==> src/rtl/mem_stage_hs.sv <==
// mem_stage_hs: MEM stage with a req/ack data-bus front end and the MEM/WB register.
// Ports: EX/MEM inputs ex_*; the data bus dbus_*; the MEM/WB outputs wb_*; and the status
//   pulses misalign_o and bus_err_o. mem_ready_o backpressures EX while a transfer is outstanding.
// Latency: 1 cycle for non-memory ops and rejected accesses; at least 2 cycles for loads/stores.
// Optional MEM_TIMEOUT_EN: bus-ack watchdog that aborts after TIMEOUT_CYC BUS cycles.
module mem_stage_hs #(
  parameter int ADDR_W      = 32,
  parameter int WB_EN_W     = 2,
  parameter int TIMEOUT_CYC = 255
) (
  input  logic               clk_i,
  input  logic               rst_n,
  input  logic               ex_valid_i,
  output logic               mem_ready_o,
  input  logic               flush_i,
  input  logic [31:0]        ex_alu_i,
  input  logic [31:0]        ex_rs2_i,
  input  logic [4:0]         ex_rd_addr_i,
  input  logic [31:0]        ex_pc_four_i,
  input  logic               ex_rd_wren_i,
  input  logic [WB_EN_W-1:0] ex_wb_en_i,
  input  logic               ex_mem_rd_i,
  input  logic               ex_mem_wr_i,
  input  logic [2:0]         ex_mem_op_i,
  output logic               dbus_req_o,
  output logic               dbus_we_o,
  output logic [ADDR_W-1:0]  dbus_addr_o,
  output logic [3:0]         dbus_be_o,
  output logic [31:0]        dbus_wdata_o,
  input  logic               dbus_ack_i,
  input  logic [31:0]        dbus_rdata_i,
  output logic               misalign_o,
  output logic               bus_err_o,
  output logic               wb_valid_o,
  output logic [31:0]        wb_alu_o,
  output logic [31:0]        wb_ld_o,
  output logic [31:0]        wb_pc_four_o,
  output logic [4:0]         wb_rd_addr_o,
  output logic               wb_rd_wren_o,
  output logic [WB_EN_W-1:0] wb_wb_en_o
);

  typedef enum logic {S_IDLE = 1'b0, S_BUS = 1'b1} state_e;

  state_e state_q, state_d;

  // Instruction held while its bus transfer is outstanding.
  logic [31:0]        hold_alu_q, hold_alu_d, hold_pc4_q, hold_pc4_d;
  logic [4:0]         hold_rd_q, hold_rd_d;
  logic               hold_wren_q, hold_wren_d, hold_ld_q, hold_ld_d, hold_kill_q, hold_kill_d;
  logic [2:0]         hold_op_q, hold_op_d;
  logic [WB_EN_W-1:0] hold_wben_q, hold_wben_d;

  logic               dbus_req_q, dbus_req_d, dbus_we_q, dbus_we_d;
  logic [ADDR_W-1:0]  dbus_addr_q, dbus_addr_d;
  logic [3:0]         dbus_be_q, dbus_be_d;
  logic [31:0]        dbus_wdata_q, dbus_wdata_d;

  logic               wb_valid_q, wb_valid_d, wb_rd_wren_q, wb_rd_wren_d;
  logic [31:0]        wb_alu_q, wb_alu_d, wb_ld_q, wb_ld_d, wb_pc4_q, wb_pc4_d;
  logic [4:0]         wb_rd_q, wb_rd_d;
  logic [WB_EN_W-1:0] wb_wben_q, wb_wben_d;
  logic               misalign_q, misalign_d, bus_err_q, bus_err_d;

`ifdef MEM_TIMEOUT_EN
  localparam int CNT_W = (TIMEOUT_CYC > 255) ? $clog2(TIMEOUT_CYC + 1) : 8;
  logic [CNT_W-1:0]   cnt_q, cnt_d;
`endif

  // Access decode for the incoming instruction. op[1:0]: 00 byte, 01 half, else word
  // (undefined codes fall into word).
  logic        ex_mis;
  logic [3:0]  ex_be;
  logic [31:0] ex_wdata;
  always_comb begin
    ex_mis   = 1'b0;
    ex_be    = 4'b1111;
    ex_wdata = ex_rs2_i;
    case (ex_mem_op_i[1:0])
      2'b00: begin
        ex_be    = 4'b0001 << ex_alu_i[1:0];
        ex_wdata = {4{ex_rs2_i[7:0]}};
      end
      2'b01: begin
        ex_mis   = ex_alu_i[0];
        ex_be    = ex_alu_i[1] ? 4'b1100 : 4'b0011;
        ex_wdata = {2{ex_rs2_i[15:0]}};
      end
      default: ex_mis = (ex_alu_i[1:0] != 2'b00);
    endcase
  end

  // Load lane select and extension for the held access.
  logic [31:0] ld_shift, ld_fmt;
  always_comb begin
    ld_shift = dbus_rdata_i >> {hold_alu_q[1:0], 3'b000};
    case (hold_op_q)
      3'b000:  ld_fmt = {{24{ld_shift[7]}}, ld_shift[7:0]};
      3'b100:  ld_fmt = {24'h0, ld_shift[7:0]};
      3'b001:  ld_fmt = {{16{ld_shift[15]}}, ld_shift[15:0]};
      3'b101:  ld_fmt = {16'h0, ld_shift[15:0]};
      default: ld_fmt = ld_shift;
    endcase
  end

  always_comb begin
    state_d      = state_q;
    hold_alu_d   = hold_alu_q;
    hold_pc4_d   = hold_pc4_q;
    hold_rd_d    = hold_rd_q;
    hold_wren_d  = hold_wren_q;
    hold_ld_d    = hold_ld_q;
    hold_kill_d  = hold_kill_q;
    hold_op_d    = hold_op_q;
    hold_wben_d  = hold_wben_q;
    dbus_req_d   = dbus_req_q;
    dbus_we_d    = dbus_we_q;
    dbus_addr_d  = dbus_addr_q;
    dbus_be_d    = dbus_be_q;
    dbus_wdata_d = dbus_wdata_q;
    // WB defaults to a bubble every cycle.
    wb_valid_d   = 1'b0;
    wb_alu_d     = '0;
    wb_ld_d      = '0;
    wb_pc4_d     = '0;
    wb_rd_d      = '0;
    wb_rd_wren_d = 1'b0;
    wb_wben_d    = '0;
    misalign_d   = 1'b0;
    bus_err_d    = 1'b0;
`ifdef MEM_TIMEOUT_EN
    cnt_d        = cnt_q;
`endif
    case (state_q)
      S_IDLE: begin
        dbus_req_d = 1'b0;
        if (ex_valid_i && !flush_i) begin
          if (ex_mem_rd_i || ex_mem_wr_i) begin
            if (ex_mis) begin
              // Rejected access retires without a register write.
              misalign_d = 1'b1;
              wb_valid_d = 1'b1;
              wb_alu_d   = ex_alu_i;
              wb_pc4_d   = ex_pc_four_i;
              wb_rd_d    = ex_rd_addr_i;
              wb_wben_d  = ex_wb_en_i;
            end else begin
              state_d      = S_BUS;
              hold_alu_d   = ex_alu_i;
              hold_pc4_d   = ex_pc_four_i;
              hold_rd_d    = ex_rd_addr_i;
              hold_wren_d  = ex_rd_wren_i;
              hold_ld_d    = ex_mem_rd_i && !ex_mem_wr_i;
              hold_kill_d  = 1'b0;
              hold_op_d    = ex_mem_op_i;
              hold_wben_d  = ex_wb_en_i;
              dbus_req_d   = 1'b1;
              dbus_we_d    = ex_mem_wr_i;
              dbus_addr_d  = {ex_alu_i[ADDR_W-1:2], 2'b00};
              dbus_be_d    = ex_be;
              dbus_wdata_d = ex_wdata;
`ifdef MEM_TIMEOUT_EN
              cnt_d        = '0;
`endif
            end
          end else begin
            wb_valid_d   = 1'b1;
            wb_alu_d     = ex_alu_i;
            wb_pc4_d     = ex_pc_four_i;
            wb_rd_d      = ex_rd_addr_i;
            wb_rd_wren_d = ex_rd_wren_i;
            wb_wben_d    = ex_wb_en_i;
          end
        end
      end
      S_BUS: begin
        // A flush cannot tear the transfer; it only suppresses the write-back.
        hold_kill_d = hold_kill_q | flush_i;
        if (dbus_ack_i) begin
          state_d      = S_IDLE;
          dbus_req_d   = 1'b0;
          wb_valid_d   = !hold_kill_d;
          wb_alu_d     = hold_alu_q;
          wb_ld_d      = hold_ld_q ? ld_fmt : 32'h0;
          wb_pc4_d     = hold_pc4_q;
          wb_rd_d      = hold_rd_q;
          wb_rd_wren_d = hold_wren_q && hold_ld_q && !hold_kill_d;
          wb_wben_d    = hold_wben_q;
        end
`ifdef MEM_TIMEOUT_EN
        else if (cnt_q == CNT_W'(TIMEOUT_CYC - 1)) begin
          state_d    = S_IDLE;
          dbus_req_d = 1'b0;
          bus_err_d  = 1'b1;
          wb_valid_d = 1'b1;
          wb_alu_d   = hold_alu_q;
          wb_pc4_d   = hold_pc4_q;
          wb_rd_d    = hold_rd_q;
          wb_wben_d  = hold_wben_q;
        end else begin
          cnt_d = cnt_q + 1'b1;
        end
`endif
      end
      default: state_d = S_IDLE;
    endcase
  end

  always_ff @(posedge clk_i) begin
    if (!rst_n) begin
      state_q      <= S_IDLE;
      hold_alu_q   <= '0;
      hold_pc4_q   <= '0;
      hold_rd_q    <= '0;
      hold_wren_q  <= 1'b0;
      hold_ld_q    <= 1'b0;
      hold_kill_q  <= 1'b0;
      hold_op_q    <= '0;
      hold_wben_q  <= '0;
      dbus_req_q   <= 1'b0;
      dbus_we_q    <= 1'b0;
      dbus_addr_q  <= '0;
      dbus_be_q    <= '0;
      dbus_wdata_q <= '0;
      wb_valid_q   <= 1'b0;
      wb_alu_q     <= '0;
      wb_ld_q      <= '0;
      wb_pc4_q     <= '0;
      wb_rd_q      <= '0;
      wb_rd_wren_q <= 1'b0;
      wb_wben_q    <= '0;
      misalign_q   <= 1'b0;
      bus_err_q    <= 1'b0;
`ifdef MEM_TIMEOUT_EN
      cnt_q        <= '0;
`endif
    end else begin
      state_q      <= state_d;
      hold_alu_q   <= hold_alu_d;
      hold_pc4_q   <= hold_pc4_d;
      hold_rd_q    <= hold_rd_d;
      hold_wren_q  <= hold_wren_d;
      hold_ld_q    <= hold_ld_d;
      hold_kill_q  <= hold_kill_d;
      hold_op_q    <= hold_op_d;
      hold_wben_q  <= hold_wben_d;
      dbus_req_q   <= dbus_req_d;
      dbus_we_q    <= dbus_we_d;
      dbus_addr_q  <= dbus_addr_d;
      dbus_be_q    <= dbus_be_d;
      dbus_wdata_q <= dbus_wdata_d;
      wb_valid_q   <= wb_valid_d;
      wb_alu_q     <= wb_alu_d;
      wb_ld_q      <= wb_ld_d;
      wb_pc4_q     <= wb_pc4_d;
      wb_rd_q      <= wb_rd_d;
      wb_rd_wren_q <= wb_rd_wren_d;
      wb_wben_q    <= wb_wben_d;
      misalign_q   <= misalign_d;
      bus_err_q    <= bus_err_d;
`ifdef MEM_TIMEOUT_EN
      cnt_q        <= cnt_d;
`endif
    end
  end

  assign mem_ready_o  = (state_q == S_IDLE);
  assign dbus_req_o   = dbus_req_q;
  assign dbus_we_o    = dbus_we_q;
  assign dbus_addr_o  = dbus_addr_q;
  assign dbus_be_o    = dbus_be_q;
  assign dbus_wdata_o = dbus_wdata_q;
  assign misalign_o   = misalign_q;
  assign bus_err_o    = bus_err_q;
  assign wb_valid_o   = wb_valid_q;
  assign wb_alu_o     = wb_alu_q;
  assign wb_ld_o      = wb_ld_q;
  assign wb_pc_four_o = wb_pc4_q;
  assign wb_rd_addr_o = wb_rd_q;
  assign wb_rd_wren_o = wb_rd_wren_q;
  assign wb_wb_en_o   = wb_wben_q;

endmodule

==> config.mk <==
export PLATFORM = asap7
export DESIGN_NAME = mem_stage_hs
export DESIGN_NICKNAME = d
export VERILOG_FILES = /design/src/rtl/mem_stage_hs.sv
export SDC_FILE = /design/constraint.sdc
export NUM_CORES = 1
export LEC_CHECK = 0
export ABC_AREA = 1
export BUFFER_PORTS_ARGS = -buffer_cell BUFx2_ASAP7_75t_R
export CAP_MARGIN = 15
export CORE_MARGIN = 0.5
export CORE_UTILIZATION = 50
export CORNER = WC
export CTS_CLUSTER_DIAMETER = 8
export CTS_CLUSTER_SIZE = 10
export DETAILED_ROUTE_END_ITERATION = 6
export PLACE_DENSITY = 0.74
export REMOVE_ABC_BUFFERS = 1
export SLEW_MARGIN = 20
export SYNTH_ARGS = -nofsm -noshare
export SYNTH_HDL_FRONTEND = slang
export SYNTH_SLANG_ARGS = --single-unit
==> constraint.sdc <==
# times in ps, capacitances in fF
create_clock -name clk_i -period 520 [get_ports clk_i]
set_input_delay 52 -clock clk_i [delete_from_list [all_inputs] [get_ports clk_i]]
set_output_delay 52 -clock clk_i [all_outputs]
set_load 0.5 [all_outputs]
==> asap7_excerpts/config.mk <==
# Excerpt of asap7/config.mk
# The design's config.mk overrides what is set with ?=.
export DONT_USE_CELLS          = *x1p*_ASAP7* *xp*_ASAP7*
export DONT_USE_CELLS          += SDF* ICG*
export IO_PLACER_H             ?= M4
export IO_PLACER_V             ?= M5
export PLACE_DENSITY ?= 0.60
export MIN_ROUTING_LAYER       ?= M2
export MIN_CLK_ROUTING_LAYER   ?= M4
export MAX_ROUTING_LAYER       ?= M7
==> asap7_excerpts/tech.lef <==
# Excerpt of asap7/lef/asap7_tech_1x_201209.lef
LAYER M1
  TYPE ROUTING ;
  DIRECTION VERTICAL ;
  PITCH 0.036 ;
  WIDTH 0.018 ;
END M1
LAYER M2
  TYPE ROUTING ;
  DIRECTION HORIZONTAL ;
  WIDTH 0.018 ;
  PITCH 0.045 0.036 ;
END M2
LAYER M3
  TYPE ROUTING ;
  DIRECTION VERTICAL ;
  PITCH 0.036 ;
  WIDTH 0.018 ;
END M3
LAYER M4
  TYPE ROUTING ;
  DIRECTION HORIZONTAL ;
  PITCH 0.048 ;
  WIDTH 0.024 ;
END M4
LAYER M5
  TYPE ROUTING ;
  DIRECTION VERTICAL ;
  PITCH 0.048 ;
  WIDTH 0.024 ;
END M5
LAYER M6
  TYPE ROUTING ;
  DIRECTION HORIZONTAL ;
  PITCH 0.064 ;
  WIDTH 0.032 ;
END M6
LAYER M7
  TYPE ROUTING ;
  DIRECTION VERTICAL ;
  PITCH 0.064 ;
  WIDTH 0.032 ;
  TYPE ROUTING ;
  DIRECTION VERTICAL ;
END M7
# Excerpt of asap7/lef/asap7sc7p5t_28_R_1x_220121a.lef
SITE asap7sc7p5t
  CLASS CORE ;
  SIZE 0.054 BY 0.270 ;
END asap7sc7p5t
==> asap7_excerpts/setRC.tcl <==
# Excerpt of asap7/setRC.tcl
# kohm/um and fF/um, for estimates until the routed wires are extracted.
set_layer_rc -layer M2 -resistance 4.62311E-02 -capacitance 1.84542E-01
set_layer_rc -layer M3 -resistance 3.63251E-02 -capacitance 1.53955E-01
set_layer_rc -layer M4 -resistance 2.03083E-02 -capacitance 1.89434E-01
set_layer_rc -layer M5 -resistance 1.93005E-02 -capacitance 1.71593E-01
set_layer_rc -layer M6 -resistance 1.18619E-02 -capacitance 1.76146E-01
set_layer_rc -layer M7 -resistance 1.25311E-02 -capacitance 1.47030E-01
set_wire_rc -signal -resistance 3.23151E-02 -capacitance 1.73323E-01
set_wire_rc -clock -resistance 5.13971E-02 -capacitance 1.44549E-01
==> asap7_excerpts/cells.lib <==
/* An excerpt, not the whole library; the values are those that the flow read. It holds, for a
   selection of cell families, the type with the most total area after synthesis of run 1. Some
   cells of the worst setup path after layout of run 1 are included. Some of that path's arcs have
   their delay table, with only the index points near the path's slews and loads. Units and nominal
   conditions, the same in each file, are given once. Everything else is left out. */
/* asap7/lib/NLDM/asap7sc7p5t_AO_RVT_SS_nldm_211120.lib.gz */
library (asap7sc7p5t_AO_RVT_SS_nldm_211120) {
  delay_model : table_lookup;
  capacitive_load_unit (1,ff);
  leakage_power_unit : "1pW";
  time_unit : "1ps";
  voltage_unit : "1V";
  nom_temperature : 100;
  nom_voltage : 0.63;
  operating_conditions (PVT_0P63V_100C) {
    process : 1;
    temperature : 100;
    voltage : 0.63;
  }
  lu_table_template (delay_template_7x7_x1) {
    variable_1 : input_net_transition;
    variable_2 : total_output_net_capacitance;
  }
  cell (AO21x1_ASAP7_75t_R) {
    area : 0.08748;
    pin (Y) {
      direction : output;
      function : "(A1 * A2) + (B)";
      timing () {
        related_pin : "A2";
        timing_sense : positive_unate;
        timing_type : combinational;
        cell_fall (delay_template_7x7_x1) {
          index_1 ("20, 40");
          index_2 ("0.72, 1.44");
          values ( \
            "32.7014, 37.2763", \
            "38.4522, 42.9665" \
          );
        }
      }
    }
    pin (A1) {
      direction : input;
      capacitance : 0.514506;
    }
    pin (A2) {
      direction : input;
      capacitance : 0.528252;
    }
    pin (B) {
      direction : input;
      capacitance : 0.529141;
    }
  }
  cell (AOI21x1_ASAP7_75t_R) {
    area : 0.11664;
    leakage_power () {
      value : 1808.77;
    }
    pin (Y) {
      direction : output;
      function : "(!A1 * !B) + (!A2 * !B)";
      timing () {
        related_pin : "A2";
        timing_sense : negative_unate;
        timing_type : combinational;
        cell_rise (delay_template_7x7_x1) {
          index_1 ("10, 20");
          index_2 ("0.36, 0.72");
          values ( \
            "13.9075, 16.2542", \
            "16.424, 18.8221" \
          );
        }
      }
    }
    pin (A1) {
      direction : input;
      capacitance : 1.02945;
    }
    pin (A2) {
      direction : input;
      capacitance : 0.885352;
    }
    pin (B) {
      direction : input;
      capacitance : 1.06635;
    }
  }
}
/* asap7/lib/NLDM/asap7sc7p5t_INVBUF_RVT_SS_nldm_220122.lib.gz */
library (asap7sc7p5t_INVBUF_RVT_SS_nldm_211120) {
  lu_table_template (delay_template_7x7_x1) {
    variable_1 : input_net_transition;
    variable_2 : total_output_net_capacitance;
  }
  cell (BUFx2_ASAP7_75t_R) {
    area : 0.0729;
    pin (Y) {
      direction : output;
      function : "A";
      timing () {
        related_pin : "A";
        timing_sense : positive_unate;
        timing_type : combinational;
        cell_rise (delay_template_7x7_x1) {
          index_1 ("40, 80, 160");
          index_2 ("1.44, 2.88, 5.76, 11.52, 23.04, 46.08");
          values ( \
            "36.702, 41.9959, 51.6744, 70.2806, 107.291, 181.112", \
            "46.8935, 52.3365, 62.1418, 80.8792, 117.768, 191.583", \
            "60.9308, 66.7068, 76.5867, 95.437, 132.318, 205.994" \
          );
        }
        cell_fall (delay_template_7x7_x1) {
          index_1 ("10, 20, 40");
          index_2 ("1.44, 2.88");
          values ( \
            "29.3422, 33.9744", \
            "32.9584, 37.607", \
            "39.9892, 44.6455" \
          );
        }
      }
    }
    pin (A) {
      direction : input;
      capacitance : 0.5065;
    }
  }
  cell (INVx1_ASAP7_75t_R) {
    area : 0.04374;
    leakage_power () {
      value : 707.158;
    }
    pin (Y) {
      direction : output;
      function : "!A";
    }
    pin (A) {
      direction : input;
      capacitance : 0.578766;
    }
  }
}
/* asap7/lib/NLDM/asap7sc7p5t_OA_RVT_SS_nldm_211120.lib.gz */
library (asap7sc7p5t_OA_RVT_SS_nldm_211120) {
  cell (OAI21x1_ASAP7_75t_R) {
    area : 0.11664;
    leakage_power () {
      value : 1909.21;
    }
    pin (Y) {
      direction : output;
      function : "(!A1 * !A2) + (!B)";
    }
    pin (A1) {
      direction : input;
      capacitance : 1.02824;
    }
    pin (A2) {
      direction : input;
      capacitance : 0.874367;
    }
    pin (B) {
      direction : input;
      capacitance : 1.16756;
    }
  }
}
/* asap7/lib/NLDM/asap7sc7p5t_SEQ_RVT_SS_nldm_220123.lib */
library (asap7sc7p5t_SEQ_RVT_SS_nldm_220123) {
  lu_table_template (delay_template_7x7) {
    variable_1 : input_net_transition;
    variable_2 : total_output_net_capacitance;
  }
  cell (DFFHQNx1_ASAP7_75t_R) {
    area : 0.2916;
    leakage_power () {
      value : 3148.24;
    }
    pin (QN) {
      direction : output;
      function : "IQN";
    }
    pin (CLK) {
      direction : input;
      capacitance : 0.446638;
    }
    pin (D) {
      direction : input;
      capacitance : 0.524726;
    }
    ff (IQN,IQNN) {
      clocked_on : "CLK";
      next_state : "!D";
    }
  }
  cell (DFFHQNx2_ASAP7_75t_R) {
    area : 0.30618;
    pin (QN) {
      direction : output;
      function : "IQN";
      timing () {
        related_pin : "CLK";
        timing_sense : non_unate;
        timing_type : rising_edge;
        cell_rise (delay_template_7x7) {
          index_1 ("20, 40, 80");
          index_2 ("5.76, 11.52");
          values ( \
            "107.081, 129.742", \
            "113.881, 136.535", \
            "124.314, 146.972" \
          );
        }
      }
    }
    pin (CLK) {
      direction : input;
      capacitance : 0.44817;
    }
    pin (D) {
      direction : input;
      capacitance : 0.52508;
    }
    ff (IQN,IQNN) {
      clocked_on : "CLK";
      next_state : "!D";
    }
  }
}
/* asap7/lib/NLDM/asap7sc7p5t_SIMPLE_RVT_SS_nldm_211120.lib.gz */
library (asap7sc7p5t_SIMPLE_RVT_SS_nldm_211120) {
  lu_table_template (delay_template_7x7_x1) {
    variable_1 : input_net_transition;
    variable_2 : total_output_net_capacitance;
  }
  cell (NAND2x1_ASAP7_75t_R) {
    area : 0.08748;
    leakage_power () {
      value : 1019.9;
    }
    pin (Y) {
      direction : output;
      function : "(!A) + (!B)";
      timing () {
        related_pin : "A";
        timing_sense : negative_unate;
        timing_type : combinational;
        cell_fall (delay_template_7x7_x1) {
          index_1 ("80, 160");
          index_2 ("0.72, 1.44, 2.88");
          values ( \
            "23.3257, 28.7459, 37.6811", \
            "28.8695, 36.6375, 48.7152" \
          );
        }
      }
    }
    pin (A) {
      direction : input;
      capacitance : 0.924899;
    }
    pin (B) {
      direction : input;
      capacitance : 0.924444;
    }
  }
}
### Word-level counts from Yosys, hierarchy flattened

Cells that the tools add are included.

| storage, ports and cells | value |
|---|---|
| register bits after elaboration | 252 |
| output and inout bits | 178 |
| word-level logic and storage cells | 98 |

| operators by class | value |
|---|---|
| equal/unequal tests | 8 |
| shift operators | 2 |
| multiplexer cells | 45 |
| bitwise gates (word level) | 6 |
| reduce and logical (&&, ||, !) cells | 15 |

Operators by type and width:

| cell | count |
|---|---|
| 32-bit two-way mux | 8 |
| 32-bit one-hot mux with 2 select lines | 3 |
| 32-bit one-hot mux with 4 select lines | 1 |
| 32-bit by 5-bit right shift with 32-bit output | 1 |
| 5-bit two-way mux | 4 |
| 1-bit two-way mux | 15 |
| 1-bit one-hot mux with 2 select lines | 6 |
| 5-bit one-hot mux with 2 select lines | 1 |
| 2-bit two-way mux | 4 |
| 4-bit one-hot mux with 2 select lines | 1 |
| 4-bit AND reduction | 2 |
| 3-bit equality test (second input constant) | 2 |
| 1-bit NOT | 5 |
| 1-bit logical AND | 4 |
| 4-bit two-way mux | 1 |
| 2-bit by 1-bit != test with 1-bit output (second input constant) | 2 |
| 2-bit != test (second input constant) | 2 |
| 2-bit one-hot mux with 2 select lines | 1 |
| 4-bit OR reduction | 1 |
| 1-bit by 2-bit left shift with 4-bit output (first input constant) | 1 |
| 3-bit by 1-bit equality test with 1-bit output (second input constant) | 1 |
| 1-bit logical NOT | 3 |
| 3-bit logical NOT | 1 |
| 3-bit AND reduction | 1 |
| other kinds (5) | 5 |

### Logic depth before layout (Yosys ltp)

Gate-level depths: netlist of run 1.

| depth | value |
|---|---|
| word-level depth | 6 |
| mapped depth | 8 |

### Worst setup path before layout of run 1

OpenSTA, ideal clock, no wires.

| path | value |
|---|---|
| path kind | register to register |
| start point | register hold_alu_q[1] |
| end point | register wb_ld_q[21], in the netlist wb_ld_o[21] |
| arrival | 369.5 ps |
| setup slack | 120.7 ps |
| stages on the path, launching flop included | 8 |
| clock period less this slack | 399.3 ps |
| path through | DFFHQNx1 > BUFx2 > INVx1 > OAI21x1 > AOI21x1 > NOR2x1 > BUFx2 > AOI21x1 |

| between the ends | value |
|---|---|
| cells in the longest elaborated chain, start to end | 2 |

Ends and longest elaborated chain:

| what | RTL line | source |
|---|---|---|
| start, declared | 48 | `logic [31:0] hold_alu_q, hold_alu_d, hold_pc4_q, hold_pc4_d;` |
| start signal, assigned | 239 | `hold_alu_q <= hold_alu_d;` |
| 32-bit by 5-bit right shift with 32-bit output | 96 | `ld_shift = dbus_rdata_i >> {hold_alu_q[1:0], 3'b000};` |
| 32-bit one-hot mux with 4 select lines | 97 | `case (hold_op_q)` |
| end signal, assigned | 254 | `wb_ld_q <= wb_ld_d;` |
| end, declared | 60 | `logic [31:0] wb_alu_q, wb_alu_d, wb_ld_q, wb_ld_d, wb_pc4_q, wb_pc4_d;` |

Every way passes these cells.
A chain may end at the register's enable or synchronous reset.

### Final worst setup path of run 1

| path | value |
|---|---|
| start point | register hold_alu_q[0] |
| end point | register wb_ld_q[10], in the netlist wb_ld_o[10] |

Same word-level chain as after synthesis.

### The excerpt's cells in the synthesized netlist of run 1

Cells by type:

| library cell | count | area (µm²) |
|---|---|---|
| DFFHQNx1 | 222 | 64.735 |
| OAI21x1 | 202 | 23.561 |
| INVx1 | 316 | 13.822 |
| NAND2x1 | 141 | 12.335 |
| AOI21x1 | 80 | 9.331 |
| BUFx2 | 90 | 6.561 |
| AO21x1 | 30 | 2.624 |
| other types (13) | 262 | 24.057 |
| total | 1343 | 157.027 |

### Cell delays on the worst setup path of the routed design of run 1

Loads are pin plus wire capacitance. Wire resistance can move a delay away from a plain table lookup.

| start of the path | value |
|---|---|
| path kind | register to register |
| clock arrival at the launching flip-flop | 142.1 ps |

Arcs:

| library cell | arc | edge in and out | wire delay to the input (ps) | input transition (ps) | fanout | load capacitance (fF) | cell delay (ps) |
|---|---|---|---|---|---|---|---|
| DFFHQNx2 | CLK -> QN | rise -> rise | 0.0 | 22.7 | 13 | 10.44 | 125.8 |
| BUFx2 | A -> Y | rise -> rise | 1.3 | 101.7 | 24 | 19.33 | 106.2 |
| NAND2x1 | A -> Y | rise -> fall | 8.0 | 154.5 | 2 | 1.34 | 35.0 |
| AO21x1 | A2 -> Y | fall -> fall | 0.1 | 36.8 | 1 | 0.71 | 37.5 |
| AO21x1 | B -> Y | fall -> fall | 0.1 | 18.1 | 1 | 0.74 | 34.6 |
| BUFx2 | A -> Y | fall -> fall | 0.1 | 15.7 | 1 | 1.14 | 30.4 |
| AOI21x1 | A2 -> Y | fall -> rise | 0.1 | 13.3 | 1 | 0.64 | 16.6 |
| BUFx2 | A -> Y | rise -> rise | 0.0 | 48.6 | 1 | 0.76 | 36.4 |

| at the end point | value |
|---|---|
| arrival | 574.3 ps |
| required time | 643.6 ps |
| setup slack | 69.3 ps |

==> results.json, run 1 <==
{
  "final.setup.tns_ps": 0,
  "syn_avg_cell_area_sq_um": 0.1169,
  "startpoint_type": "flip-flop",
  "start_util_pct": 50.67,
  "vias": 12760,
  "syn_area_sq_um": 157.0,
  "routed_via_density": 6.011,
  "rsz0062_at_grt": "no",
  "wl_per_cell_microns": 1.676,
  "max_slew_margin_pct": 32.27,
  "yosysSeqAreaShare_pct": 41.23,
  "clockPowerShare_pct": 33.0,
  "drt_iter0_drc": 189,
  "yosysMostFrequentCell": "INVx1",
  "core_sq_um": 309.9,
  "syn2layout_area_growth_pct": 34.60,
  "worstPathArrival_ps": 574,
  "p_int_mw": 0.6458,
  "run_status": "finished, final reports clean",
  "clk_pin_slew_worst_paths_ps": 24,
  "fp.dieH_microns": 18.72,
  "crit_fanout": 24,
  "hp-class": "in -> reg",
  "portBuffers": 320,
  "synth.distinct_cells": 20,
  "critPathRequiredTime_ps": 644,
  "power_switching_mw": 0.2198,
  "maxCapViolCount": 0,
  "post-route-drc-count": 0,
  "cts.repair.resized": 0,
  "syn_inst": 1343,
  "worst_pin_slew_ps": 216.7,
  "rrSetupSlack_ps": 69,
  "pre_cts_slack_ps": 111.1,
  "setup_ws_ps": 69.26,
  "nFillCells": 1458,
  "synth_ff_type": "DFFHQNx1",
  "routed_wl_mm": 3.556,
  "period_share_pct": 86.68,
  "whs_ps": 7.001,
  "cts.sinks": 222,
  "r2r-end": "wb_ld_o[10]",
  "end_kind": "flip-flop",
  "power_frac_seq_pct": 48.6,
  "tritoncts": "done",
  "clock_latency_ps": 144,
  "cellPowerDensity_mw_per_mm2": 4109,
  "ctsRootBufferMaster": "BUFx4",
  "worstHoldStart": "dbus_rdata_i[25]",
  "cts_made_buffers": 26,
  "cts_buffer_depth": 3,
  "grt_pass1_vias": 12440,
  "yosys-top-cells-count": "INVx1, DFFHQNx1, OAI21x1",
  "rows": 65,
  "hpwl_mm": 2.196,
  "comb_power_share_pct": 18.4,
  "finalSetupViolCount": 0,
  "h-tree-depth": 1,
  "ant_nets": 0,
  "num_antenna_cells": 0,
  "grt_pass1_wl_mm": 5.601,
  "track_usage_pct": 12.09,
  "dr.pass1.iters": 4,
  "r2r_cells": 7,
  "synth-async-reset-ratio_pct": 0,
  "die-area_sq_um": 350.5,
  "die_width_microns": 18.72,
  "synth_top_area_cell": "DFFHQNx1",
  "swShare_pct": 25.31,
  "placed_area_sq_um": 178.3,
  "crit_end": "wb_ld_o[10]",
  "place.gp.congestion": 0.5558,
  "max_freq_mhz": 2219,
  "final-hold-violation-count": 0,
  "yosys-top-cells-area": "DFFHQNx1, OAI21x1, INVx1, NAND2x1, AOI21x1",
  "cts_setup_buffers": 0,
  "power_mw": 0.8684,
  "synth-seq-cells": 222,
  "vdd_drop_max_mv": 1.501,
  "final.min_clock_period_ps": 450.7,
  "final_cell_area_sq_um": 211.4,
  "critical_path.startpoint": "hold_alu_q[0]",
  "gr-total-overflow": 0,
  "grt_max_degree": 51,
  "final_max_slew_viol_count": 0,
  "ios": 324,
  "drive_gt1_share_pct": 44.18,
  "num-nets-final": 2130,
  "ys_warn_count": 1,
  "critPathKind": "reg -> reg",
  "finClkSkew_ps": 12.82,
  "yosys.area.top_type_share_pct": 41.23,
  "r2r_start": "hold_alu_q[0]",
  "p_leak_nw": 2802
}
## critical path, stage by stage, from the launching register on
cell and delay, ps:
DFFHQNx2 126, BUFx2 106, NAND2x1 35, AO21x1 37, AO21x1 35, BUFx2 30, AOI21x1 17, BUFx2 36
## power groups by stage
stage	combinational, mW	clock (mW)	sequential (mW)
floorplan	0.0841	0	0.436
global placement	0.120	0	0.435
detailed placement	0.121	0	0.435
CTS	0.156	0.289	0.422
global route	0.167	0.304	0.422
finish	0.160	0.287	0.422
## cell type report
cell class	count	area, sq um	area share, %
timing repair buffer	718	52.88	25.02
sequential	222	64.75	30.64
clock inverter	1	0.3208	0.1518
inverter	316	13.89	6.574
clock buffer	35	5.351	2.532
tie	3	0.1312	0.06209
tap	130	3.791	1.794
multi-input combinational	697	70.23	33.23
## worst min-delay path by stage
| stage | end | slack (ps) | cells past startpoint |
|---|---|---|---|
| 2_1_floorplan | dbus_wdata_o[0] | 53 | 2 |
| 3_3_place_gp | hold_kill_q | 90 | 1 |
| 3_5_place_dp | hold_kill_q | 90 | 1 |
| 4_1_cts | dbus_wdata_o[18] | -26 | 4 |
| 5_1_grt | wb_ld_o[17] | -0.5 | 5 |
| 6_report | wb_ld_o[17] | 7 | 5 |
## cell usage in the layout, fill, tap and decap left out
master and n:
NOR2x2 2, OA21x2 15, BUFx6f 3, CKINVDCx5p33 1
BUFx24 1, AO22x1 10, NAND3x1 2, BUFx3 7
BUFx4 3, AND4x1 2, OAI21x1 202, NOR2x1 95
BUFx2 711, TIELOx1 3, AOI211x1 1, BUFx8 23
AND2x2 104, BUFx5 5, AND3x1 5, INVx3 1
NAND2x1 141, INVx1 312, DFFHQNx1 221, AO21x1 30
INVx2 3, AOI21x1 80, DFFHQNx2 1, OR3x1 8
## routing by layer
metal	vias up	GRT usage [%]	wire, microns
M1	5258	-	-
M2	6507	25.89	1234
M3	748	26.34	1789
M4	242	2.994	351
M5	0	3.294	181
M6	0	0	0
M7	-	0	0
## cells by family after synthesis
logic type      share of synthesized area [%]
compound gates                          24.54
buf+inv                                 14.02
flops                                   41.23
other cells                           0.02786
simple gates                            20.19
## metrics by stage
step | cells | util, %
after global routing | 2122 | 68.20
after floorplan | 1238 | -
final | 2122 | 68.20
after global placement | 1710 | 57.53
after CTS | 2098 | 67.64
after detailed placement | 1710 | 57.53
## sequential cells by signal, summed over array words and instances (netlist names)
register and count:
dbus_be_o 4, hold_rd_q 5, dbus_req_o 1, wb_valid_o 1, wb_wb_en_o 2, hold_op_q 3, hold_pc4_q 32, state_q 1
dbus_wdata_o 32, wb_rd_wren_o 1, hold_wren_q 1, wb_ld_o 32, hold_alu_q 32, hold_ld_q 1, hold_kill_q 1, dbus_we_o 1
wb_pc_four_o 32, wb_rd_addr_o 5, hold_wben_q 2, wb_alu_o 32, misalign_o 1
## repair_timing
| action | 4_1_cts | 5_1_grt |
|---|---|---|
| endpoints found under the hold margin | 220 | 19 |
| endpoints found under the setup margin | 0 | 0 |
| hold buffers | 352 | 24 |
Note: power is estimated with default switching activity, not from simulation.
==> run 2, diff against run 1 <==
REMOVE_ABC_BUFFERS = default   (was 1)
==> run 2 against run 1 <==
Effect of this change:
- total power increased by 0.98%
- clock-buffer cell count increased by 4
- critical path type unchanged
- largest cell class unchanged
- register-to-register slack got worse by 13 ps
- critical path depth increased by 1
- wire length decreased by 0.42%
- via count decreased by 0.16%
- non-clock buffer count decreased by 2
- final cell count about the same
- sequential share of layout area decreased by 0.074 points
==> results.json, run 2 (synthesis gave the netlist of run 1 again) <==
{
  "worstPathArrival_ps": 586,
  "critPathRequiredTime_ps": 643,
  "final-hold-violation-count": 0,
  "die_width_microns": 18.72,
  "crit_fanout": 17,
  "clk_pin_slew_worst_paths_ps": 23,
  "drive_gt1_share_pct": 44.23,
  "run_status": "finished, final reports clean",
  "startpoint_type": "flip-flop",
  "dr.pass1.iters": 2,
  "pre_cts_slack_ps": 89.77,
  "r2r_cells": 8,
  "dr_wl_m3_mm": 1.796,
  "period_share_pct": 89.13,
  "routed_wl_mm": 3.541,
  "nFillCells": 1455,
  "final_cell_mix": "BUFx2, INVx1, DFFHQNx1",
  "hpwl_mm": 2.301,
  "cts_buffer_depth": 3,
  "multi_input_area_sq_um": 70.23,
  "grt_pass1_wl_mm": 5.583,
  "final_common_cell": "BUFx2",
  "cellPowerDensity_mw_per_mm2": 4139,
  "max_slew_margin_pct": 26.38,
  "wl_per_cell_microns": 1.667,
  "finalSetupViolCount": 0,
  "placed_area_sq_um": 179.0,
  "worstHoldPathCells": 5,
  "clock_latency_ps": 144,
  "fp.dieH_microns": 18.72,
  "ios": 324,
  "hp-class": "in -> reg",
  "setup_ws_ps": 56.50,
  "rows": 65,
  "num_antenna_cells": 0,
  "worst_pin_slew_ps": 235.6,
  "end_kind": "flip-flop",
  "final.setup.tns_ps": 0,
  "post-route-drc-count": 0,
  "wl_m2_mm": 1.202,
  "gr-total-overflow": 0,
  "syn2layout_area_growth_pct": 34.92,
  "seqCellArea_sq_um": 64.75,
  "p_leak_nw": 2822,
  "core_sq_um": 309.9,
  "tritoncts": "done",
  "postLayoutCoreUtil_pct": 68.37,
  "drt_iter0_drc": 256,
  "die-area_sq_um": 350.5,
  "routed_via_density": 5.996,
  "cts_made_buffers": 26,
  "wl_m4_microns": 390,
  "ctsRootBufferMaster": "BUFx4",
  "grt_max_degree": 55,
  "max_freq_mhz": 2158,
  "track_usage_pct": 12.08,
  "place.gp.congestion": 0.5549,
  "rsz0062_at_grt": "no",
  "num-nets-final": 2128,
  "ant_nets": 0,
  "critPathKind": "reg -> reg",
  "final_cell_area_sq_um": 211.9,
  "maxCapViolCount": 0,
  "vdd_drop_max_mv": 1.867,
  "final_max_slew_viol_count": 0,
  "h-tree-depth": 1,
  "cts.repair.resized": 0,
  "start_util_pct": 50.67,
  "finClkSkew_ps": 11.63,
  "grt_pass1_vias": 12440,
  "portBuffers": 320,
  "final.min_clock_period_ps": 463.5,
  "vias": 12740,
  "cts.sinks": 222
}
-- run 2: worst paths after layout --
kind,end,slack (ps),start
setup / recovery,dbus_wdata_o[24],57,state_q
hold / removal,dbus_be_o[3],7,ex_alu_i[1]
setup reg to reg,dbus_wdata_o[24],57,state_q
hold reg to reg,dbus_wdata_o[14],94,dbus_wdata_o[14]
-- run 2: timing repair --
item / CTS / global route
setup buffers: 0 / 0
hold endpoints to repair: 221 / 14
hold buffers: 352 / 14
-- run 2: area by class of cell --
type	count	area share [%]
clock inverter	1	0.1514
tie	3	0.06194
clock buffer	39	2.663
sequential	222	30.56
timing repair buffer	716	25.06
tap	130	1.789
inverter	316	6.558
multi-input combinational	697	33.15
-- run 2: worst max-delay path, stage by stage, from the launching register on --
cell      delay [ps]
DFFHQNx1         101
AND3x1            63
INVx2             23
NOR2x2            53
BUFx3             81
OAI21x1           30
BUFx2             36
AOI21x1           17
BUFx2             37
-- run 2: power breakdown --
part | internal (mW) | switching, mW
Clock | 0.159 | 0.135
Combinational | 0.0767 | 0.0818
Sequential | 0.417 | 0.00426
-- run 2: metal layers --
layer  global-route usage [%]  vias to the layer above
M6                          0                        0
M2                      26.12                     6536
M1                          -                     5258
M7                          0                        -
M5                      2.834                        2
M4                      3.708                      209
M3                      25.87                      730
-- run 2: metrics by stage --
stage | hold slack (ps) | std cells | power (mW)
global placement | 88.65 | 1714 | 0.5556
finish | 6.592 | 2124 | 0.8770
detailed placement | 90.65 | 1716 | 0.5576
CTS | -26.72 | 2108 | 0.8757
global route | -0.1863 | 2124 | 0.9012
floorplan | 62.15 | 1345 | 0.5248
==> run 3, diff against run 2 <==
CORE_UTILIZATION = 37   (was 50)
PLACE_DENSITY = 0.58   (was 0.74)
==> run 3 against run 2 <==
Effect of this change:
- via count is 1.2% lower
- combinational power barely moved
- register-to-register slack better by 17 ps
- clock power about the same
- critical path type unchanged
==> results.json, run 3 (synthesis gave the netlist of run 1 again) <==
{
  "worstPathArrival_ps": 575,
  "ctsRootBufferMaster": "BUFx4",
  "cellPowerDensity_mw_per_mm2": 4102,
  "run_status": "finished, final reports clean",
  "final.min_clock_period_ps": 447.0,
  "final-hold-violation-count": 0,
  "vias": 12580,
  "critPathRequiredTime_ps": 648,
  "final.setup.tns_ps": 0,
  "period_share_pct": 85.95,
  "grt.m2_usage_pct": 20.66,
  "place_inst": 1743,
  "critPathKind": "reg -> reg",
  "p_leak_nw": 2848,
  "startpoint_type": "flip-flop",
  "start_util_pct": 37.29,
  "critical_path.startpoint": "hold_alu_q[0]",
  "multi_input_area_sq_um": 70.23,
  "final_common_cell": "BUFx2",
  "rsz0062_at_grt": "no",
  "max_freq_mhz": 2237,
  "drive_gt1_share_pct": 44.90,
  "seqCellArea_sq_um": 64.75,
  "grt_pass1_vias": 12540,
  "grtUsagem3_pct": 20.21,
  "portBuffers": 320,
  "ios": 324,
  "grt_busiest_layer": "M2",
  "hp-class": "in -> reg",
  "grt_max_degree": 58,
  "wl_per_cell_microns": 1.705,
  "cts.repair.resized": 0,
  "setup_ws_ps": 73.04,
  "grt_pass1_wl_mm": 5.814,
  "core_sq_um": 421.1,
  "maxCapViolCount": 0,
  "num-nets-final": 2154,
  "clock_latency_ps": 147,
  "track_usage_pct": 9.509,
  "routed_wl_mm": 3.700,
  "finClkSkew_ps": 14.28,
  "ant_nets": 0,
  "max_slew_margin_pct": 30.12,
  "die_width_microns": 21.60,
  "place.gp.congestion": 0.5512,
  "syn2layout_area_growth_pct": 36.16,
  "fp.dieH_microns": 21.60,
  "rows": 76,
  "hpwl_mm": 2.579,
  "cts_made_buffers": 27,
  "stdcell_count": 2170,
  "finalSetupViolCount": 0,
  "power_mw": 0.8771,
  "dr.pass1.iters": 4,
  "worst_pin_slew_ps": 223.6,
  "r2r_start": "hold_alu_q[0]",
  "worstHoldStart": "ex_mem_wr_i",
  "gr-total-overflow": 0,
  "num_antenna_cells": 0,
  "pre_cts_slack_ps": 95.95,
  "final_max_slew_viol_count": 0,
  "drt_iter0_drc": 129,
  "routed_via_density": 5.797,
  "vdd_drop_max_mv": 1.504,
  "cts_buffer_depth": 3,
  "post-route-drc-count": 0,
  "die-area_sq_um": 466.6,
  "clk_pin_slew_worst_paths_ps": 24,
  "crit_fanout": 21,
  "end_kind": "flip-flop",
  "nFillCells": 2188,
  "cts.sinks": 222,
  "final_cell_mix": "BUFx2, INVx1, DFFHQNx1",
  "h-tree-depth": 1,
  "grt_util_m4_pct": 3.018,
  "tritoncts": "done"
}
[run 3: cell count changes in the layout (fill, tap and decap cells not counted)]
cell          before  now
CKINVDCx5p33       1    0
BUFx4f             0    2
INVx3              1    3
BUFx24             1    0
BUFx8             23   24
BUFx2            710  733
BUFx3              8    6
[run 3: worst max-delay path, cell delays in order (launching register included)]
cell	delay, ps
DFFHQNx2	144
INVx2	100
BUFx2	76
OAI21x1	19
BUFx2	32
AOI21x1	16
BUFx2	36
[run 3: final timing paths]
| kind | to | slack [ps] | cells past startpoint |
|---|---|---|---|
| worst max-delay path | wb_ld_o[5] | 73 | 6 |
| worst min-delay path | hold_ld_q | 10 | 6 |
| worst max register to register | wb_ld_o[5] | 73 | 6 |
| worst min register to register | hold_kill_q | 91 | 1 |
[run 3: cell type report]
class / count / share of cell area (%)
tie cells: 3 / 0.06137
multi-input cells: 697 / 32.85
clock inverters: 2 / 0.06819
flip-flops and latches: 222 / 30.29
well taps: 152 / 2.073
inverters: 316 / 6.499
clock buffers: 37 / 2.612
repair buffers: 741 / 25.55
[run 3: metrics by stage]
| stage | area, sq um | utilization [%] | hold WS (ps) |
|---|---|---|---|
| floorplan | 157.1 | - | 62.15 |
| global placement | 179.8 | 42.70 | 89.68 |
| detailed placement | 179.8 | 42.70 | 89.25 |
| CTS | 211.6 | 50.26 | -31.11 |
| global route | 213.8 | 50.78 | 0.8950 |
| finish | 213.8 | 50.78 | 9.893 |
[run 3: timing repair]
item,CTS,global route
setup buffers,0,0
hold endpoints to repair,221,21
hold buffers,358,30
[run 3: report_power, final]
group	leakage, nW	internal, mW	switching, mW
Sequential	573	0.417	0.00415
Combinational	2170	0.0768	0.0818
Clock	104	0.158	0.136
Total	2850	0.652	0.222
[run 3: routing by layer]
layer  routed length (microns)  vias to the layer above
M4                         349                      211
M2                        1377                     6398
M1                           -                     5308
M6                           0                        0
M3                        1819                      660
M7                           0                        -
M5                         153                        2
